`src/rtl/fp_gt_arbiter_if.sv`:
```
// Request/response bundle between NUM_REQ requesters, the shared fp_gt arbiter
// and the response consumer.
interface fp_gt_arbiter_if #(
   parameter int NUM_REQ = 4,
   parameter int WIDTH   = 32
);
   logic [NUM_REQ-1:0]       req;
   logic [NUM_REQ*WIDTH-1:0] f1_bus;
   logic [NUM_REQ*WIDTH-1:0] f2_bus;
   logic [NUM_REQ-1:0]       gnt;
   logic                     rsp_valid;
   logic                     rsp_ready;
   logic                     rsp_result;
   logic [1:0]               rsp_id;
   logic                     busy;

   modport master (
      output req, f1_bus, f2_bus, rsp_ready,
      input  gnt, rsp_valid, rsp_result, rsp_id, busy
   );

   modport slave (
      input  req, f1_bus, f2_bus, rsp_ready,
      output gnt, rsp_valid, rsp_result, rsp_id, busy
   );
endinterface

```
`src/rtl/fp_gt_arbiter.sv`:
```
// Round-robin arbiter sharing one IEEE-754 single-precision greater-than
// comparator between NUM_REQ requesters, with a held response register.

module fp_gt #(
   parameter int WIDTH = 32
) (
   input  logic [WIDTH-1:0] i_a,
   input  logic [WIDTH-1:0] i_b,
   output logic             o_gt
);
   logic w_a_nan;
   logic w_b_nan;
   logic w_both_zero;

   assign w_a_nan     = (i_a[30:23] == 8'hFF) && (i_a[22:0] != 23'd0);
   assign w_b_nan     = (i_b[30:23] == 8'hFF) && (i_b[22:0] != 23'd0);
   assign w_both_zero = (i_a[30:0] == 31'd0) && (i_b[30:0] == 31'd0);

   // NaN is unordered and +0 equals -0, so neither is ever "greater"
   always_comb begin
      o_gt = 1'b0;
      if (!w_a_nan && !w_b_nan && !w_both_zero) begin
         case ({i_a[31], i_b[31]})
            2'b00:   o_gt = (i_a[30:0] > i_b[30:0]);
            2'b01:   o_gt = 1'b1;
            2'b10:   o_gt = 1'b0;
            default: o_gt = (i_a[30:0] < i_b[30:0]);
         endcase
      end
   end
endmodule

// state | meaning
// ARB   | idle / arbitrate; grant when a request is pending and the response slot is free
// CMP   | one cycle: gnt high, compare latched operands, write the response register
module fp_gt_arbiter #(
   parameter int NUM_REQ = 4,
   parameter int WIDTH   = 32
) (
   input logic            clk,
   input logic            rst_n,
   fp_gt_arbiter_if.slave bus
);
   localparam int IDW = $clog2(NUM_REQ);

   typedef enum logic {ARB = 1'b0, CMP = 1'b1} state_t;

   state_t             r_state;
   state_t             w_state_nxt;
   logic [IDW-1:0]     r_last;
   logic [IDW-1:0]     r_id;
   logic [IDW-1:0]     r_rsp_id;
   logic [WIDTH-1:0]   r_f1;
   logic [WIDTH-1:0]   r_f2;
   logic [NUM_REQ-1:0] r_gnt;
   logic               r_rsp_valid;
   logic               r_rsp_result;
   logic [IDW-1:0]     w_win;
   logic [IDW-1:0]     w_cand;
   logic               w_found;
   logic               w_fire;
   logic               w_gt;
   logic [WIDTH-1:0]   w_f1_sel;
   logic [WIDTH-1:0]   w_f2_sel;

   // Search starts one past the last grant and wraps through the index space
   always_comb begin
      w_win   = '0;
      w_cand  = '0;
      w_found = 1'b0;
      for (int k = 1; k <= NUM_REQ; k++) begin
         w_cand = r_last + IDW'(k);
         if (!w_found && bus.req[w_cand]) begin
            w_win   = w_cand;
            w_found = 1'b1;
         end
      end
   end

   always_comb begin
      w_f1_sel = '0;
      w_f2_sel = '0;
      for (int i = 0; i < NUM_REQ; i++) begin
         if (w_win == IDW'(i)) begin
            w_f1_sel = bus.f1_bus[i*WIDTH +: WIDTH];
            w_f2_sel = bus.f2_bus[i*WIDTH +: WIDTH];
         end
      end
   end

   always_comb begin
      w_state_nxt = r_state;
      w_fire      = 1'b0;
      case (r_state)
         ARB: begin
            if (w_found && (!r_rsp_valid || bus.rsp_ready)) begin
               w_fire      = 1'b1;
               w_state_nxt = CMP;
            end
         end
         CMP:     w_state_nxt = ARB;
         default: w_state_nxt = ARB;
      endcase
   end

   always_ff @(posedge clk or negedge rst_n) begin
      if (!rst_n) r_state <= ARB;
      else        r_state <= w_state_nxt;
   end

   always_ff @(posedge clk or negedge rst_n) begin
      if (!rst_n) begin
         r_last       <= IDW'(NUM_REQ - 1);
         r_id         <= '0;
         r_f1         <= '0;
         r_f2         <= '0;
         r_gnt        <= '0;
         r_rsp_valid  <= 1'b0;
         r_rsp_result <= 1'b0;
         r_rsp_id     <= '0;
      end else begin
         r_gnt <= '0;
         if (w_fire) begin
            r_f1   <= w_f1_sel;
            r_f2   <= w_f2_sel;
            r_id   <= w_win;
            r_last <= w_win;
            r_gnt  <= NUM_REQ'(1) << w_win;
         end
         if (r_state == CMP) begin
            r_rsp_valid  <= 1'b1;
            r_rsp_result <= w_gt;
            r_rsp_id     <= r_id;
         end else if (r_rsp_valid && bus.rsp_ready) begin
            r_rsp_valid <= 1'b0;
         end
      end
   end

   fp_gt #(.WIDTH(WIDTH)) u_fp_gt (
      .i_a  (r_f1),
      .i_b  (r_f2),
      .o_gt (w_gt)
   );

   assign bus.gnt        = r_gnt;
   assign bus.rsp_valid  = r_rsp_valid;
   assign bus.rsp_result = r_rsp_result;
   assign bus.rsp_id     = r_rsp_id;
   assign bus.busy       = (r_state != ARB) || r_rsp_valid;
endmodule

```
`src/flat_wrapper.sv`:
```
// flat-port wrapper written by rule: the top's interface ports become plain ports
module fp_gt_arbiter_flat 
#(
   parameter int NUM_REQ = 4,
   parameter int WIDTH   = 32
)
  (clk, rst_n, bus_req, bus_f1_bus, bus_f2_bus, bus_rsp_ready, bus_gnt, bus_rsp_valid, bus_rsp_result, bus_rsp_id, bus_busy);
  fp_gt_arbiter_if #(.NUM_REQ(NUM_REQ), .WIDTH(WIDTH)) bus_i ();
  input logic clk;
  input logic rst_n;
  input wire logic [$bits(bus_i.req)-1:0] bus_req;
  input wire logic [$bits(bus_i.f1_bus)-1:0] bus_f1_bus;
  input wire logic [$bits(bus_i.f2_bus)-1:0] bus_f2_bus;
  input wire logic [$bits(bus_i.rsp_ready)-1:0] bus_rsp_ready;
  output wire logic [$bits(bus_i.gnt)-1:0] bus_gnt;
  output wire logic [$bits(bus_i.rsp_valid)-1:0] bus_rsp_valid;
  output wire logic [$bits(bus_i.rsp_result)-1:0] bus_rsp_result;
  output wire logic [$bits(bus_i.rsp_id)-1:0] bus_rsp_id;
  output wire logic [$bits(bus_i.busy)-1:0] bus_busy;
  assign bus_i.req = bus_req;
  assign bus_i.f1_bus = bus_f1_bus;
  assign bus_i.f2_bus = bus_f2_bus;
  assign bus_i.rsp_ready = bus_rsp_ready;
  assign bus_gnt = bus_i.gnt;
  assign bus_rsp_valid = bus_i.rsp_valid;
  assign bus_rsp_result = bus_i.rsp_result;
  assign bus_rsp_id = bus_i.rsp_id;
  assign bus_busy = bus_i.busy;
  fp_gt_arbiter #(.NUM_REQ(NUM_REQ), .WIDTH(WIDTH)) u_core (.clk(clk), .rst_n(rst_n), .bus(bus_i));
endmodule
```
`config.mk`:
```
export PLATFORM = ihp-sg13g2
export DESIGN_NAME = fp_gt_arbiter_flat
export DESIGN_NICKNAME = d
export VERILOG_FILES = /design/src/rtl/fp_gt_arbiter_if.sv /design/src/rtl/fp_gt_arbiter.sv /design/src/flat_wrapper.sv
export SDC_FILE = /design/constraint.sdc
export NUM_CORES = 1
export LEC_CHECK = 0
export BUFFER_PORTS_ARGS = -buffer_cell sg13g2_buf_1
export CAP_MARGIN = 5
export CORE_UTILIZATION = 45
export CTS_CLUSTER_DIAMETER = 50
export CTS_CLUSTER_SIZE = 6
export DETAILED_ROUTE_END_ITERATION = 6
export PLACE_DENSITY = 0.77
export RECOVER_POWER = 25
export SETUP_SLACK_MARGIN = 0.1
export SLEW_MARGIN = 30
export SYNTH_ARGS = -nofsm -noshare
export SYNTH_HDL_FRONTEND = slang
export SYNTH_HIERARCHICAL = 1
export SYNTH_SLANG_ARGS = --single-unit
export TNS_END_PERCENT = 1
```
`constraint.sdc`:
```
create_clock -name clk -period 1.8 [get_ports clk]
set_input_delay 0.09 -clock clk [delete_from_list [all_inputs] [get_ports clk]]
set_output_delay 0.09 -clock clk [all_outputs]
set_load 0.02 [all_outputs]
```
`ihp-sg13g2_excerpts/config.mk`:
```
# Excerpt of ihp-sg13g2/config.mk
# A value set with ?= is a default, which the design's own settings replace.
export DONT_USE_CELLS += \
sg13g2_lgcp_1 \
sg13g2_sighold \
sg13g2_slgcp_1 \
sg13g2_dfrbp_2
export IO_PLACER_V ?= Metal2
export IO_PLACER_H ?= Metal3
export CORE_MARGIN ?= 17.5
export PLACE_DENSITY ?= 0.65
export MIN_ROUTING_LAYER    ?= Metal2
export MAX_ROUTING_LAYER    ?= Metal5
```
`ihp-sg13g2_excerpts/tech.lef`:
```
# Excerpt of ihp-sg13g2/lef/sg13g2_tech.lef
LAYER Metal1
  TYPE ROUTING ;
  DIRECTION HORIZONTAL ;
  PITCH 0.42 ;
  WIDTH 0.16 ;
END Metal1
LAYER Metal2
  TYPE ROUTING ;
  DIRECTION VERTICAL ;
  PITCH 0.48 ;
  WIDTH 0.20 ;
END Metal2
LAYER Metal3
  TYPE ROUTING ;
  DIRECTION HORIZONTAL ;
  PITCH 0.42 ;
  WIDTH 0.20 ;
END Metal3
LAYER Metal4
  TYPE ROUTING ;
  DIRECTION VERTICAL ;
  PITCH 0.48 ;
  WIDTH 0.20 ;
END Metal4
LAYER Metal5
  TYPE ROUTING ;
  DIRECTION HORIZONTAL ;
  PITCH 0.42 ;
  WIDTH 0.20 ;
END Metal5
# Excerpt of ihp-sg13g2/lef/sg13g2_stdcell.lef
SITE CoreSite
  CLASS CORE ;
  SIZE 0.48 BY 3.78 ;
END CoreSite
```
`ihp-sg13g2_excerpts/setRC.tcl`:
```
# Excerpt of ihp-sg13g2/setRC.tcl
# Resistance in kohm and capacitance in pF, per um of wire. Final timing uses extracted values instead.
set_layer_rc -layer Metal2 -resistance 2.53519E-03 -capacitance 1.69121E-04
set_layer_rc -layer Metal3 -resistance 1.54329E-03 -capacitance 1.82832E-04
set_layer_rc -layer Metal4 -resistance 6.31424E-04 -capacitance 1.66454E-04
set_layer_rc -layer Metal5 -resistance 6.84051E-04 -capacitance 8.57431E-05
set_wire_rc -signal -resistance 2.07259E-03 -capacitance 1.73072E-04
set_wire_rc -clock -resistance 2.48603E-03 -capacitance 1.44812E-04
```
`ihp-sg13g2_excerpts/cells.lib`:
```
/* Excerpt of the cell library that the flow read, with its values unchanged. It holds, for a
   selection of cell families, the type with the most total area after synthesis (run 1). Some cells
   of the worst setup path after layout (run 1) are included. Delay tables are given for some arcs
   of that path, cut to the rows and columns near its slews and loads. Of an arc's conditions, only
   those that set its delay on the path are kept. The other tables are samples, cut to their first
   index points. Everything else is left out. */
/* ihp-sg13g2/lib/sg13g2_stdcell_typ_1p20V_25C.lib */
library (sg13g2_stdcell_typ_1p20V_25C) {
  delay_model : table_lookup;
  capacitive_load_unit (1,pf);
  leakage_power_unit : "1pW";
  time_unit : "1ns";
  voltage_unit : "1V";
  nom_temperature : 25;
  nom_voltage : 1.2;
  operating_conditions (sg13g2_stdcell_typ_1p20V_25C) {
    process : 1;
    temperature : 25;
    voltage : 1.2;
  }
  power_lut_template (POWER_7x7ds1) {
    variable_1 : input_transition_time;
    variable_2 : total_output_net_capacitance;
  }
  lu_table_template (TIMING_DELAY_7x7ds1) {
    variable_1 : input_net_transition;
    variable_2 : total_output_net_capacitance;
  }
  power_lut_template (passive_POWER_7x1ds1) {
    variable_1 : input_transition_time;
  }
  cell (sg13g2_a221oi_1) {
    area : 14.5152;
    cell_leakage_power : 157.856;
    pin (Y) {
      direction : "output";
      function : "!((A1*A2)+(B1*B2)+C1)";
    }
    pin (A1) {
      direction : "input";
      capacitance : 0.00296655;
    }
    pin (A2) {
      direction : "input";
      capacitance : 0.00300247;
    }
    pin (B1) {
      direction : "input";
      capacitance : 0.00292453;
    }
    pin (B2) {
      direction : "input";
      capacitance : 0.00302059;
    }
    pin (C1) {
      direction : "input";
      capacitance : 0.0028559;
    }
  }
  cell (sg13g2_a22oi_1) {
    area : 10.8486;
    pin (Y) {
      direction : "output";
      function : "!((A1*A2)+(B1*B2))";
      timing () {
        related_pin : "B2";
        timing_sense : negative_unate;
        timing_type : combinational;
        when : "(A1 * !A2)";
        cell_fall (TIMING_DELAY_7x7ds1) {
          index_1 ("0.0186, 0.0966");
          index_2 ("0.001, 0.0234, 0.039");
          values ( \
            "0.0346027, 0.128508, 0.192537", \
            "0.0598503, 0.170419, 0.23514" \
          );
        }
      }
    }
    pin (A1) {
      direction : "input";
      capacitance : 0.00310361;
    }
    pin (A2) {
      direction : "input";
      capacitance : 0.00309569;
    }
    pin (B1) {
      direction : "input";
      capacitance : 0.00303787;
    }
    pin (B2) {
      direction : "input";
      capacitance : 0.00301539;
    }
  }
  cell (sg13g2_and2_2) {
    area : 10.8864;
    pin (X) {
      direction : "output";
      function : "(A*B)";
      timing () {
        related_pin : "B";
        timing_sense : positive_unate;
        timing_type : combinational;
        cell_fall (TIMING_DELAY_7x7ds1) {
          index_1 ("0.0186, 0.0966");
          index_2 ("0.001, 0.0468, 0.078");
          values ( \
            "0.074497, 0.139171, 0.174708", \
            "0.114146, 0.179688, 0.215261" \
          );
        }
      }
    }
    pin (A) {
      direction : "input";
      capacitance : 0.00253864;
    }
    pin (B) {
      direction : "input";
      capacitance : 0.00255322;
    }
  }
  cell (sg13g2_buf_1) {
    area : 7.2576;
    pin (X) {
      direction : "output";
      function : "A";
      timing () {
        related_pin : "A";
        timing_sense : positive_unate;
        timing_type : combinational;
        cell_rise (TIMING_DELAY_7x7ds1) {
          index_1 ("0.0186, 0.0966, 0.174");
          index_2 ("0.039, 0.0648");
          values ( \
            "0.158891, 0.230819", \
            "0.192875, 0.26469", \
            "0.214343, 0.286279" \
          );
        }
      }
    }
    pin (A) {
      direction : "input";
      capacitance : 0.00226339;
    }
  }
  cell (sg13g2_buf_8) {
    area : 23.5872;
    pin (X) {
      direction : "output";
      function : "A";
      timing () {
        related_pin : "A";
        timing_sense : positive_unate;
        timing_type : combinational;
        cell_rise (TIMING_DELAY_7x7ds1) {
          index_1 ("0.0966, 0.174, 0.3294");
          index_2 ("0.001, 0.1872");
          values ( \
            "0.0936785, 0.167695", \
            "0.118276, 0.194256", \
            "0.153844, 0.234287" \
          );
        }
      }
    }
    pin (A) {
      direction : "input";
      capacitance : 0.00856578;
    }
  }
  cell (sg13g2_dfrbpq_1) {
    area : 48.9888;
    cell_leakage_power : 510.516;
    pin (Q) {
      direction : "output";
      function : "IQ";
      timing () {
        related_pin : "CLK";
        timing_sense : non_unate;
        timing_type : rising_edge;
        cell_fall (TIMING_DELAY_7x7ds1) {
          index_1 ("0.0186, 0.0966");
          index_2 ("0.001, 0.0234, 0.039");
          values ( \
            "0.154285, 0.209118, 0.243731", \
            "0.191894, 0.246853, 0.281603" \
          );
        }
      }
    }
    pin (CLK) {
      direction : "input";
      capacitance : 0.00276968;
      internal_power () {
        rise_power (passive_POWER_7x1ds1) {
          index_1 ("0.0186, 0.0966, 0.174");
          values ( \
            "0.0110468, 0.0106605, 0.0106869" \
          );
        }
      }
    }
    pin (D) {
      direction : "input";
      capacitance : 0.00141962;
    }
    pin (RESET_B) {
      direction : "input";
      capacitance : 0.00508666;
    }
    ff (IQ,IQN) {
      clear : "RESET_B'";
      clocked_on : "CLK";
      next_state : "D";
    }
  }
  cell (sg13g2_mux2_1) {
    area : 18.144;
    cell_leakage_power : 246.339;
    pin (X) {
      direction : "output";
      function : "(!S*A0)+(S*A1)";
      timing () {
        related_pin : "S";
        timing_sense : negative_unate;
        timing_type : combinational;
        when : "(A0 * !A1)";
        cell_fall (TIMING_DELAY_7x7ds1) {
          index_1 ("0.0966, 0.174, 0.3294");
          index_2 ("0.001, 0.0234");
          values ( \
            "0.171992, 0.237997", \
            "0.193266, 0.259153", \
            "0.223782, 0.289763" \
          );
        }
      }
      internal_power () {
        related_pin : "S";
        rise_power (POWER_7x7ds1) {
          index_1 ("0.0186, 0.0966, 0.174");
          index_2 ("0.001, 0.0234");
          values ( \
            "0.00907677, 0.00945737", \
            "0.00898543, 0.00934673", \
            "0.00895423, 0.00924473" \
          );
        }
      }
    }
    pin (A0) {
      direction : "input";
      capacitance : 0.00278055;
    }
    pin (A1) {
      direction : "input";
      capacitance : 0.00288461;
    }
    pin (S) {
      direction : "input";
      capacitance : 0.00505031;
    }
  }
  cell (sg13g2_nand2_1) {
    area : 7.2576;
    pin (Y) {
      direction : "output";
      function : "!(A*B)";
      timing () {
        related_pin : "B";
        timing_sense : negative_unate;
        timing_type : combinational;
        cell_rise (TIMING_DELAY_7x7ds1) {
          index_1 ("0.0186, 0.0966, 0.174");
          index_2 ("0.001, 0.0234, 0.039");
          values ( \
            "0.0264791, 0.090237, 0.133536", \
            "0.0522366, 0.133473, 0.178013", \
            "0.0659379, 0.1681, 0.217453" \
          );
        }
      }
    }
    pin (A) {
      direction : "input";
      capacitance : 0.00288593;
    }
    pin (B) {
      direction : "input";
      capacitance : 0.00297812;
    }
  }
}
```
; ---- Word level (Yosys, flattened, before mapping)
; Index checks and enable logic that the tools add are counted.
[totals]
output_inout_bits = 9
ff_bits = 77
wordCells = 85
in_bits = 263
[classes]
bitwise_logic = 1
add_sub_neg = 3
eq_ne = 7
n_reduce_logical = 26
mux = 32
n_shift = 1
n_lt_le_gt_ge = 6
[op_table]
columns = cell, n
row1 = $mux W32, 8
row2 = $logic_not A31 Y1, 2
row3 = $reduce_bool A23 Y1, 2
row4 = $gt A31 B31 Y1, 1
row5 = $lt A31 B31 Y1, 1
row6 = $eq A8 B8 Y1 const B, 2
row7 = $mux W1, 13
row8 = $lt A2 B3 Y1 const B, 4
row9 = $logic_and A1 B1 Y1, 10
row10 = $bmux W1 S2, 4
row11 = $mux W2, 4
row12 = $logic_not A1 Y1, 7
row13 = $eq A2 B2 Y1 const B, 3
row14 = $add A2 B2 Y2 const B, 2
row15 = $eq A2 B1 Y1 const B, 2
row16 = $logic_not A2 Y1, 2
row17 = $mux W4, 1
row18 = $shl A1 B2 Y4 const A, 1
row19 = $pmux W1 S3, 1
row20 = $add A2 B1 Y2 const B, 1
row21 = $logic_or A1 B1 Y1, 2
row22 = $pmux W1 S2, 1
row23 = $reduce_bool A2 Y1, 1
row24 = $not A1 Y1, 1

; ---- Logic depth before layout (Yosys ltp)
; Gate-level depths: netlist (run 1).
[depth]
word_depth = 18
ltp_mapped = 10
ltp_nobuf = 8

; ---- By module
; Netlist (run 1), hierarchy kept.
[modules_own_cells]
columns = mod, instances, area_per_inst_um2, cells_per_inst
row1 = fp_gt_arbiter, 1, 10114.7, 658
row2 = fp_gt, 1, 1681.9, 160

; ---- Least setup slack after synthesis (run 1)
; No wires, ideal clock.
[synth_timing]
kind = register -> register
start = register u_core.r_last[0]
end = register u_core.r_f1[13]
n_path_buf = 5
t_arrival_ns = 1.130
setup_slack_ns = 0.542
period_less_slack_ns = 1.258
path_stages_with_launch = 11
cell_sequence = dfrbpq_1 > buf_16 > and2_2 > buf_8 > a221oi_1 > buf_4 > buf_16 > buf_16 > mux2_1 > nand2_1 > a22oi_1
[synth_via]
elab_chain_len = 18
word_cells_on_any_way = 36
classes_between = add/sub (3) / eq/ne (3) / mux (22) / reduce/logical (8)
[synth_rtl]
columns = item, line
row1 = from (decl), fp_gt_arbiter.sv:50  ; logic [IDW-1:0] r_last;
row2 = from (signal assigned), fp_gt_arbiter.sv:113  ; r_last <= IDW'(NUM_REQ - 1);
row3 = from (signal assigned), fp_gt_arbiter.sv:127  ; r_last <= w_win;
row4 = $add A2 B1 Y2, fp_gt_arbiter.sv:72  ; w_cand = r_last + IDW'(k);
row5 = $bmux W1 S2, fp_gt_arbiter.sv:73  ; if (!w_found && bus.req[w_cand]) begin
row6 = $mux W1 (implied by the code), fp_gt_arbiter.sv:73
row7 = $mux W1, fp_gt_arbiter.sv:73
row8 = $logic_not A1 Y1, fp_gt_arbiter.sv:73
row9 = $logic_and A1 B1 Y1, fp_gt_arbiter.sv:73
row10 = $mux W1, fp_gt_arbiter.sv:73
row11 = $logic_not A1 Y1, fp_gt_arbiter.sv:73
row12 = $logic_and A1 B1 Y1, fp_gt_arbiter.sv:73
row13 = $mux W1, fp_gt_arbiter.sv:73
row14 = $logic_not A1 Y1, fp_gt_arbiter.sv:73
row15 = $logic_and A1 B1 Y1, fp_gt_arbiter.sv:73
row16 = $mux W2, fp_gt_arbiter.sv:73
row17 = $logic_not A2 Y1, fp_gt_arbiter.sv:84  ; if (w_win == IDW'(i)) begin
row18 = $mux W32 (4 in series), fp_gt_arbiter.sv:84
row19 = to (signal assigned), fp_gt_arbiter.sv:124  ; r_f1 <= w_f1_sel;
row20 = to (decl), fp_gt_arbiter.sv:53  ; logic [WIDTH-1:0] r_f1;
; Parallel ways exist; a longest one is shown, timed or not. The select of a mux whose other input is x is not followed.
; A chain may end at the register's enable or synchronous reset.

; ---- Worst setup path in the final report (run 1)
[layout_timing]
start = register u_core.r_last[0]
end = register u_core.r_f2[28]
[layout_via]
elab_chain_len = 18
word_cells_on_any_way = 36
classes_between = add/sub (3) / eq/ne (3) / mux (22) / reduce/logical (8)
[layout_rtl]
columns = item, line
row1 = $add A2 B1 Y2, fp_gt_arbiter.sv:72
row2 = $bmux W1 S2, fp_gt_arbiter.sv:73
row3 = $mux W1 (implied by the code), fp_gt_arbiter.sv:73
row4 = $mux W1, fp_gt_arbiter.sv:73
row5 = $logic_not A1 Y1, fp_gt_arbiter.sv:73
row6 = $logic_and A1 B1 Y1, fp_gt_arbiter.sv:73
row7 = $mux W1, fp_gt_arbiter.sv:73
row8 = $logic_not A1 Y1, fp_gt_arbiter.sv:73
row9 = $logic_and A1 B1 Y1, fp_gt_arbiter.sv:73
row10 = $mux W1, fp_gt_arbiter.sv:73
row11 = $logic_not A1 Y1, fp_gt_arbiter.sv:73
row12 = $logic_and A1 B1 Y1, fp_gt_arbiter.sv:73
row13 = $mux W2, fp_gt_arbiter.sv:73
row14 = $logic_not A2 Y1, fp_gt_arbiter.sv:84
row15 = $mux W32 (4 in series), fp_gt_arbiter.sv:84
row16 = to (signal assigned), fp_gt_arbiter.sv:125  ; r_f2 <= w_f2_sel;
row17 = to (decl), fp_gt_arbiter.sv:54  ; logic [WIDTH-1:0] r_f2;
; Parallel ways exist; a longest one is shown, timed or not. The select of a mux whose other input is x is not followed.

; ---- The excerpt's cells in the synthesized netlist (run 1)
[synth_cells_by_type]
columns = lib_cell, n, area_um2
row1 = dfrbpq_1, 77, 3772.1
row2 = mux2_1, 69, 1251.9
row3 = a221oi_1, 75, 1088.6
row4 = a22oi_1, 66, 716.0
row5 = nand2_1, 94, 682.2
row6 = buf_1, 24, 174.2
row7 = buf_8, 7, 165.1
row8 = and2_2, 1, 10.9
row9 = other types (26), 405, 3935.4
row10 = total, 818, 11796.5

; ---- Worst setup path after layout (run 1), arc by arc
; Loads are pin plus wire capacitance. Wire resistance can move a delay away from a plain table lookup.
[layout_launch]
kind = register -> register
launch_clock_arrival_ns = 0.2870
[layout_path_arcs]
columns = lib_cell, arc, edges, input_wire_delay_ns, input_slew_ns, fanout, load_pF, arc_delay_ns
row1 = dfrbpq_1, CLK -> Q, rise -> fall, 0.0000, 0.0266, 6, 0.0228, 0.2113
row2 = and2_2, B -> X, fall -> fall, 0.0003, 0.0768, 7, 0.0394, 0.1579
row3 = a221oi_1, A2 -> Y, fall -> rise, 0.0008, 0.0761, 2, 0.0168, 0.2827
row4 = buf_8, A -> X, rise -> rise, 0.0003, 0.2671, 8, 0.0794, 0.1712
row5 = buf_1, A -> X, rise -> rise, 0.0027, 0.0596, 8, 0.0618, 0.2393
row6 = mux2_1, S -> X, rise -> fall, 0.0017, 0.2556, 1, 0.0089, 0.2324
row7 = nand2_1, B -> Y, fall -> rise, 0.0002, 0.0503, 1, 0.0074, 0.0570
row8 = a22oi_1, B2 -> Y, rise -> fall, 0.0001, 0.0584, 1, 0.0037, 0.0598
[layout_path_end]
t_arrival_ns = 1.7046
t_required_ns = 1.9677
setup_slack_ns = 0.2630

==> results.json, run 1 <==
{
  "arrival_ns": 1.70,
  "leakagePower_nw": 765.1,
  "min_period_ns": 1.537,
  "pwr-share-clk": 0.177,
  "power_density_mw_per_mm2": 726.1,
  "crit_type": "reg2reg",
  "synth_seq_cells": 77,
  "tns_ns": 0,
  "pre_cts_ws_ns": 0.2074,
  "fin_area_mm2": 0.01470,
  "gp_congestion": 0.5857,
  "seq_area_mm2": 0.003772,
  "grt_max_degree": 17,
  "status": "finished with violations",
  "place_area_mm2": 0.01393,
  "maxSlewHeadroom": 0.7691,
  "crit_path_max_fanout": 8,
  "grt_usage": 0.1167,
  "dieArea_mm2": 0.03878,
  "syn_area_mm2": 0.01180,
  "drv_fanout": 1,
  "dieWidth_um": 196.9,
  "insertion_delay_ns": 0.30,
  "final_cell_mix": "buf_1 (373), nand2_1 (94), inv_1 (85), dfrbpq_1 (77), a221oi_1 (75)",
  "grt_setup_unrepaired": "no",
  "clock.fmax_mhz": 650.6,
  "peakVddDrop_uv": 24710,
  "switching_share": 0.3439,
  "yosys-top-cells-area": "dfrbpq_1 (32%), mux2_1 (11%), a221oi_1 (9.2%)",
  "cts_tree": "done",
  "core_area_mm2": 0.02560,
  "cts_buffer_depth": 2,
  "routedWlPerCell_um": 29.66,
  "drt_iter0_markers": 478,
  "violations": "max-fanout violations",
  "synth_nets": 1081,
  "ys_types": 34,
  "drive_gt1_frac": 0.03952,
  "cts_made_buffers": 17,
  "hold_viol": 0,
  "die_y_um": 196.9,
  "fin_util": 0.5743,
  "min_period_over_period": 0.8539,
  "grt_overflow": 0,
  "hp-class": "in2reg",
  "h-tree-depth": 4,
  "p_sw_w": 0.003671,
  "std_cell_rows": 42,
  "endpoint_kind": "flop",
  "multiInputGateArea_mm2": 0.006675,
  "firstDrtPassIters": 4,
  "tightest_slew_ns": 0.5788,
  "drv_cap": 0,
  "grt_pass1_wl_um": 51400,
  "cts.clk_slew.worst_paths_ns": 0.03,
  "power.internal_w": 0.007004,
  "portBuffers": 271,
  "pwr-share-comb": 0.431,
  "start_util": 0.4608,
  "cts_setup_buffers": 0,
  "fillCellCount": 1445,
  "cts_resized": 0,
  "routed_via_density": 6.311,
  "synth_cells": 818,
  "seqPwrFrac": 0.391,
  "ios": 272,
  "skew_ns": 0.01121,
  "fin_ws_ns": 0.2631,
  "area_delta_synth_final_pct": 24.62,
  "final_nets": 1426,
  "synth_top_area_frac": 0.3198,
  "crit_path_start_kind": "flop",
  "finalMaxSlewViolations": 0,
  "grt_pass1_vias": 7333,
  "root_buffer": "buf_8",
  "crit_required_ns": 1.97,
  "diodes": 0,
  "taps": 0,
  "antenna_found_initial": 0,
  "wl_um": 34520,
  "syn-mean-instance-area_um2": 14.42,
  "cts.sinks": 77,
  "hpwl_um": 29320,
  "setup_violations": 0,
  "antenna_left": 0,
  "yosys_warnings": 5,
  "layout_commonest_cell": "buf_1",
  "ys_seq_area_frac": 0.3198,
  "via_count": 7346,
  "synth_top_cell_by_area": "dfrbpq_1",
  "drcViolationCount": 0
}
[critical path: stages (launching register included)]
cell and delay [ns]:
dfrbpq_1 0.21, and2_2 0.16, a221oi_1 0.28, buf_8 0.17
buf_1 0.24, mux2_1 0.23, nand2_1 0.06, a22oi_1 0.06
[final timing paths]
kind	end	startpoint	cells after the start	slack (ns)
max in group asynchronous	u_core/r_f1[28]	rst_n	4	1.07
worst max-delay path	u_core/r_f2[28]	u_core/r_last[0]	7	0.26
worst min-delay path	u_core/bus.rsp_valid	bus_rsp_ready	3	0.02
worst min register to register	u_core/r_f2[31]	u_core/r_f2[31]	2	0.30
min in group asynchronous	u_core/r_f2[3]	rst_n	1	0.10
worst max register to register	u_core/r_f2[28]	u_core/r_last[0]	7	0.26
[final cells by class]
cell class,count,area share
Clock inverter,3,0.001111
Sequential cell,77,0.2565
Clock buffer,17,0.05096
Multi-Input combinational cell,591,0.4540
Inverter,82,0.03036
Timing Repair Buffer,394,0.2071
[power by group through the flow]
stage	logic [W]	registers [W]	clock network [W]
2_1_floorplan	0.00356	0.00396	0
3_3_place_gp	0.00442	0.00417	0
3_5_place_dp	0.00453	0.00418	0
4_1_cts	0.00457	0.00417	0.00191
5_1_grt	0.00505	0.00428	0.00197
6_report	0.00460	0.00418	0.00189
[stage by stage]
step                      total power [W]  hold WS, ns  cells
after CTS                         0.01064     0.001954   1164
final                             0.01068      0.02225   1164
after detailed placement         0.008706       0.2991   1143
after global routing              0.01129      0.02005   1164
after global placement           0.008594       0.2902   1143
after floorplan                  0.007511       0.1870    818
[sequential cells by signal, summed over array words and instances, names as in the netlist]
name                   count
u_core/bus.gnt             4
u_core/bus.rsp_id          2
u_core/bus.rsp_result      1
u_core/bus.rsp_valid       1
u_core/r_f1               32
u_core/r_f2               32
u_core/r_id                2
u_core/r_last              2
u_core/r_state             1
[cells in the mapped netlist]
library cell  number
mux2_1            69
nor4_1            15
xor2_1            16
nor2b_2            1
a21o_1            30
xnor2_1            5
a22oi_1           66
a221oi_1          75
nor3_2             1
nand3_1            5
buf_1             24
buf_2             23
inv_1             82
and2_2             1
nor2b_1           15
buf_16             5
or2_1              5
buf_8              7
and3_2             1
and2_1            58
a21oi_1           10
a21oi_2            2
dfrbpq_1          77
buf_4              9
nor2_1            15
and3_1             1
or3_1              2
nor4_2             3
nand2_1           94
nand2b_1          32
and4_1             2
nand4_1           11
o21ai_1           48
nor3_1             8
[timing repair]
action / CTS / global route
hold endpoints to repair: 1 / 0
endpoints found under the setup margin: 0 / 0
hold buffers: 1 / 0
[cells by family (layout without fill, tap and decap cells)]
family                    Yosys count  in the layout  synth area share
and+or+nand+nor                   270            270            0.2013
AOI/OAI and AO/OA                 231            231            0.2323
muxes                              69             69            0.1061
buffers and inverters             150            496            0.1146
xor gates and xnor gates           21             21           0.02584
DFF                                77             77            0.3198
[metal layers]
| layer | vias up | share of wire | wire length, um | global-route usage |
|---|---|---|---|---|
| Metal1 | 3687 | - | - | - |
| Metal2 | 3374 | 0.50 | 17350 | 0.2907 |
| Metal3 | 285 | 0.45 | 15710 | 0.1857 |
| Metal4 | 0 | 0.042 | 1467 | 0.001371 |
| Metal5 | - | 0 | 0 | 0 |
No activity file was read; power rests on OpenSTA's default activity.
==> inputs of run 2 (changes only) <==
--- a/config.mk
+++ b/config.mk
@@ -6,12 +6,11 @@
 export NUM_CORES = 1
 export LEC_CHECK = 0
 export BUFFER_PORTS_ARGS = -buffer_cell sg13g2_buf_1
-export CAP_MARGIN = 5
-export CORE_UTILIZATION = 45
+export CORE_UTILIZATION = 50
 export CTS_CLUSTER_DIAMETER = 50
 export CTS_CLUSTER_SIZE = 6
 export DETAILED_ROUTE_END_ITERATION = 6
-export PLACE_DENSITY = 0.77
+export PLACE_DENSITY = 0.84
 export RECOVER_POWER = 25
 export SETUP_SLACK_MARGIN = 0.1
 export SLEW_MARGIN = 30
==> run 2 against run 1 <==
Compared with the run above:
- the flow still finishes with violations (max-fanout violations)
- combinational power down 3%
- wire length up 1.9%
- sequential share of layout area up 0.26 points
- utilization up 5.4 points
- critical endpoint is now u_core/r_f1[15]
==> results.json, run 2 (synthesis gave the netlist of run 1 again) <==
{
  "status": "finished with violations",
  "violations": "max-fanout violations",
  "routedWlPerCell_um": 30.30,
  "clock.fmax_mhz": 629.5,
  "cts_made_buffers": 17,
  "cts_tree": "done",
  "layout_commonest_cell": "buf_1",
  "root_buffer": "buf_8",
  "h-tree-depth": 4,
  "min_period_ns": 1.589,
  "via_count": 7436,
  "rrSetupSlack_ns": 0.21,
  "wl_um": 35180,
  "peakVddDrop_uv": 27800,
  "leakagePower_nw": 622.4,
  "holdWs_ns": 0.03503,
  "tightest_slew_ns": 0.5023,
  "grt_usage": 0.1295,
  "core_area_mm2": 0.02315,
  "std_cell_rows": 40,
  "grt_pass1_wl_um": 52090,
  "wl_metal3_um": 16390,
  "metal4WireLength_um": 1961,
  "drt_iter0_markers": 647,
  "drive_gt1_frac": 0.03704,
  "die_y_um": 188.6,
  "crit_required_ns": 1.96,
  "cp_slowest_cell": "a221oi_1",
  "grt_overflow": 0,
  "endpoint_kind": "flop",
  "diodes": 0,
  "routed_via_density": 6.405,
  "cts.sinks": 77,
  "finalMaxSlewViolations": 0,
  "cts_buffer_depth": 2,
  "drv_cap": 0,
  "maxSlewHeadroom": 0.7997,
  "hold_viol": 0,
  "ios": 272,
  "portBuffers": 271,
  "tns_ns": 0,
  "crit_path_max_fanout": 8,
  "grt_setup_unrepaired": "no",
  "start_util": 0.5096,
  "skew_ns": 0.008770,
  "final_cell_mix": "buf_1 (373), nand2_1 (94), inv_1 (85), dfrbpq_1 (77), a221oi_1 (75)",
  "area_delta_synth_final_pct": 23.37,
  "drv_fanout": 1,
  "final_nets": 1423,
  "drcViolationCount": 0,
  "dieWidth_um": 188.6,
  "dieArea_mm2": 0.03558,
  "grt_pass1_vias": 7327,
  "firstDrtPassIters": 4,
  "cts.clk_slew.worst_paths_ns": 0.03,
  "setup_violations": 0,
  "crit_type": "reg2reg",
  "min_period_over_period": 0.8825,
  "grt_max_degree": 17,
  "hp-class": "in2reg",
  "gp_congestion": 0.5992,
  "metal2_length_um": 16790,
  "taps": 0,
  "hpwl_um": 29690,
  "antenna_found_initial": 0,
  "insertion_delay_ns": 0.30,
  "arrival_ns": 1.75,
  "crit_chain": "buf_1 > a21oi_1 > a221oi_1 > buf_1 > buf_2 > buf_2 > mux2_1 > nand2_1 > a22oi_1",
  "slowest_delay_ns": 0.24,
  "crit_path_start_kind": "flop",
  "power_density_mw_per_mm2": 728.2,
  "antenna_left": 0
}
[run 2: changes by cell type in the layout (fill, tap and decap cells not counted)]
cell   before  now
buf_4       7    1
buf_2       6   15
buf_8       8    2
[run 2: layout make-up]
type,instances,area (um2)
clock inverter,3,16.33
clock buffer,17,749.3
timing repair buffer,391,2898
fill,1230,8595
sequential,77,3772
multi-input combinational,591,6675
inverter,82,446.3
[run 2: path summary, 6_finish.rpt]
kind	startpoint	to	cells past startpoint
max in group asynchronous	rst_n	u_core/r_f2[14]	4
worst min register to register	u_core/r_id[1]	u_core/r_id[1]	2
worst min-delay path	bus_f2_bus[120]	u_core/r_f2[24]	3
worst max register to register	u_core/r_last[1]	u_core/r_f1[15]	9
min in group asynchronous	rst_n	u_core/r_f1[26]	1
worst max-delay path	u_core/r_last[1]	u_core/r_f1[15]	9
[run 2: metal layers]
layer	up-vias	global-route usage	share of wire
Metal3	351	0.2126	0.47
Metal2	3398	0.3111	0.48
Metal5	-	0	0.00094
Metal1	3683	-	-
Metal4	4	0.005527	0.056
[run 2: what timing repair did]
action	in CTS	in global routing
setup buffers	0	0
hold buffers	1	0
hold endpoints to repair	1	0
setup endpoints to repair	0	1
gates resized for setup	0	1
[run 2: through the flow]
step           cells    util  setup slack (ns)  power [W]  cell area, um2
3_5_place_dp    1140  0.5951            0.2376   0.008574           13780
2_1_floorplan    818       -            0.5422   0.007511           11800
3_3_place_gp    1140  0.5951            0.3092   0.008437           13780
4_1_cts         1161  0.6288            0.2287    0.01053           14560
5_1_grt         1161  0.6288            0.1033    0.01119           14560
6_report        1161  0.6288            0.2115    0.01060           14560
[run 2: critical path, delay by kind of cell, from the launching register on]
| kind | cells | cell delay, ns |
|---|---|---|
| AND/OR/NAND/NOR | 1 | 0.04 |
| buffers and inverters | 4 | 0.62 |
| multiplexers | 1 | 0.19 |
| flip-flops | 1 | 0.20 |
| AO/OA/AOI/OAI | 3 | 0.41 |
[run 2: report_power, final]
part	internal, W	switching (W)	total, W
clock	0.00133	0.000585	0.00192
combinational	0.00206	0.00242	0.00448
sequential	0.00349	0.000713	0.00420
total	0.00689	0.00371	0.0106
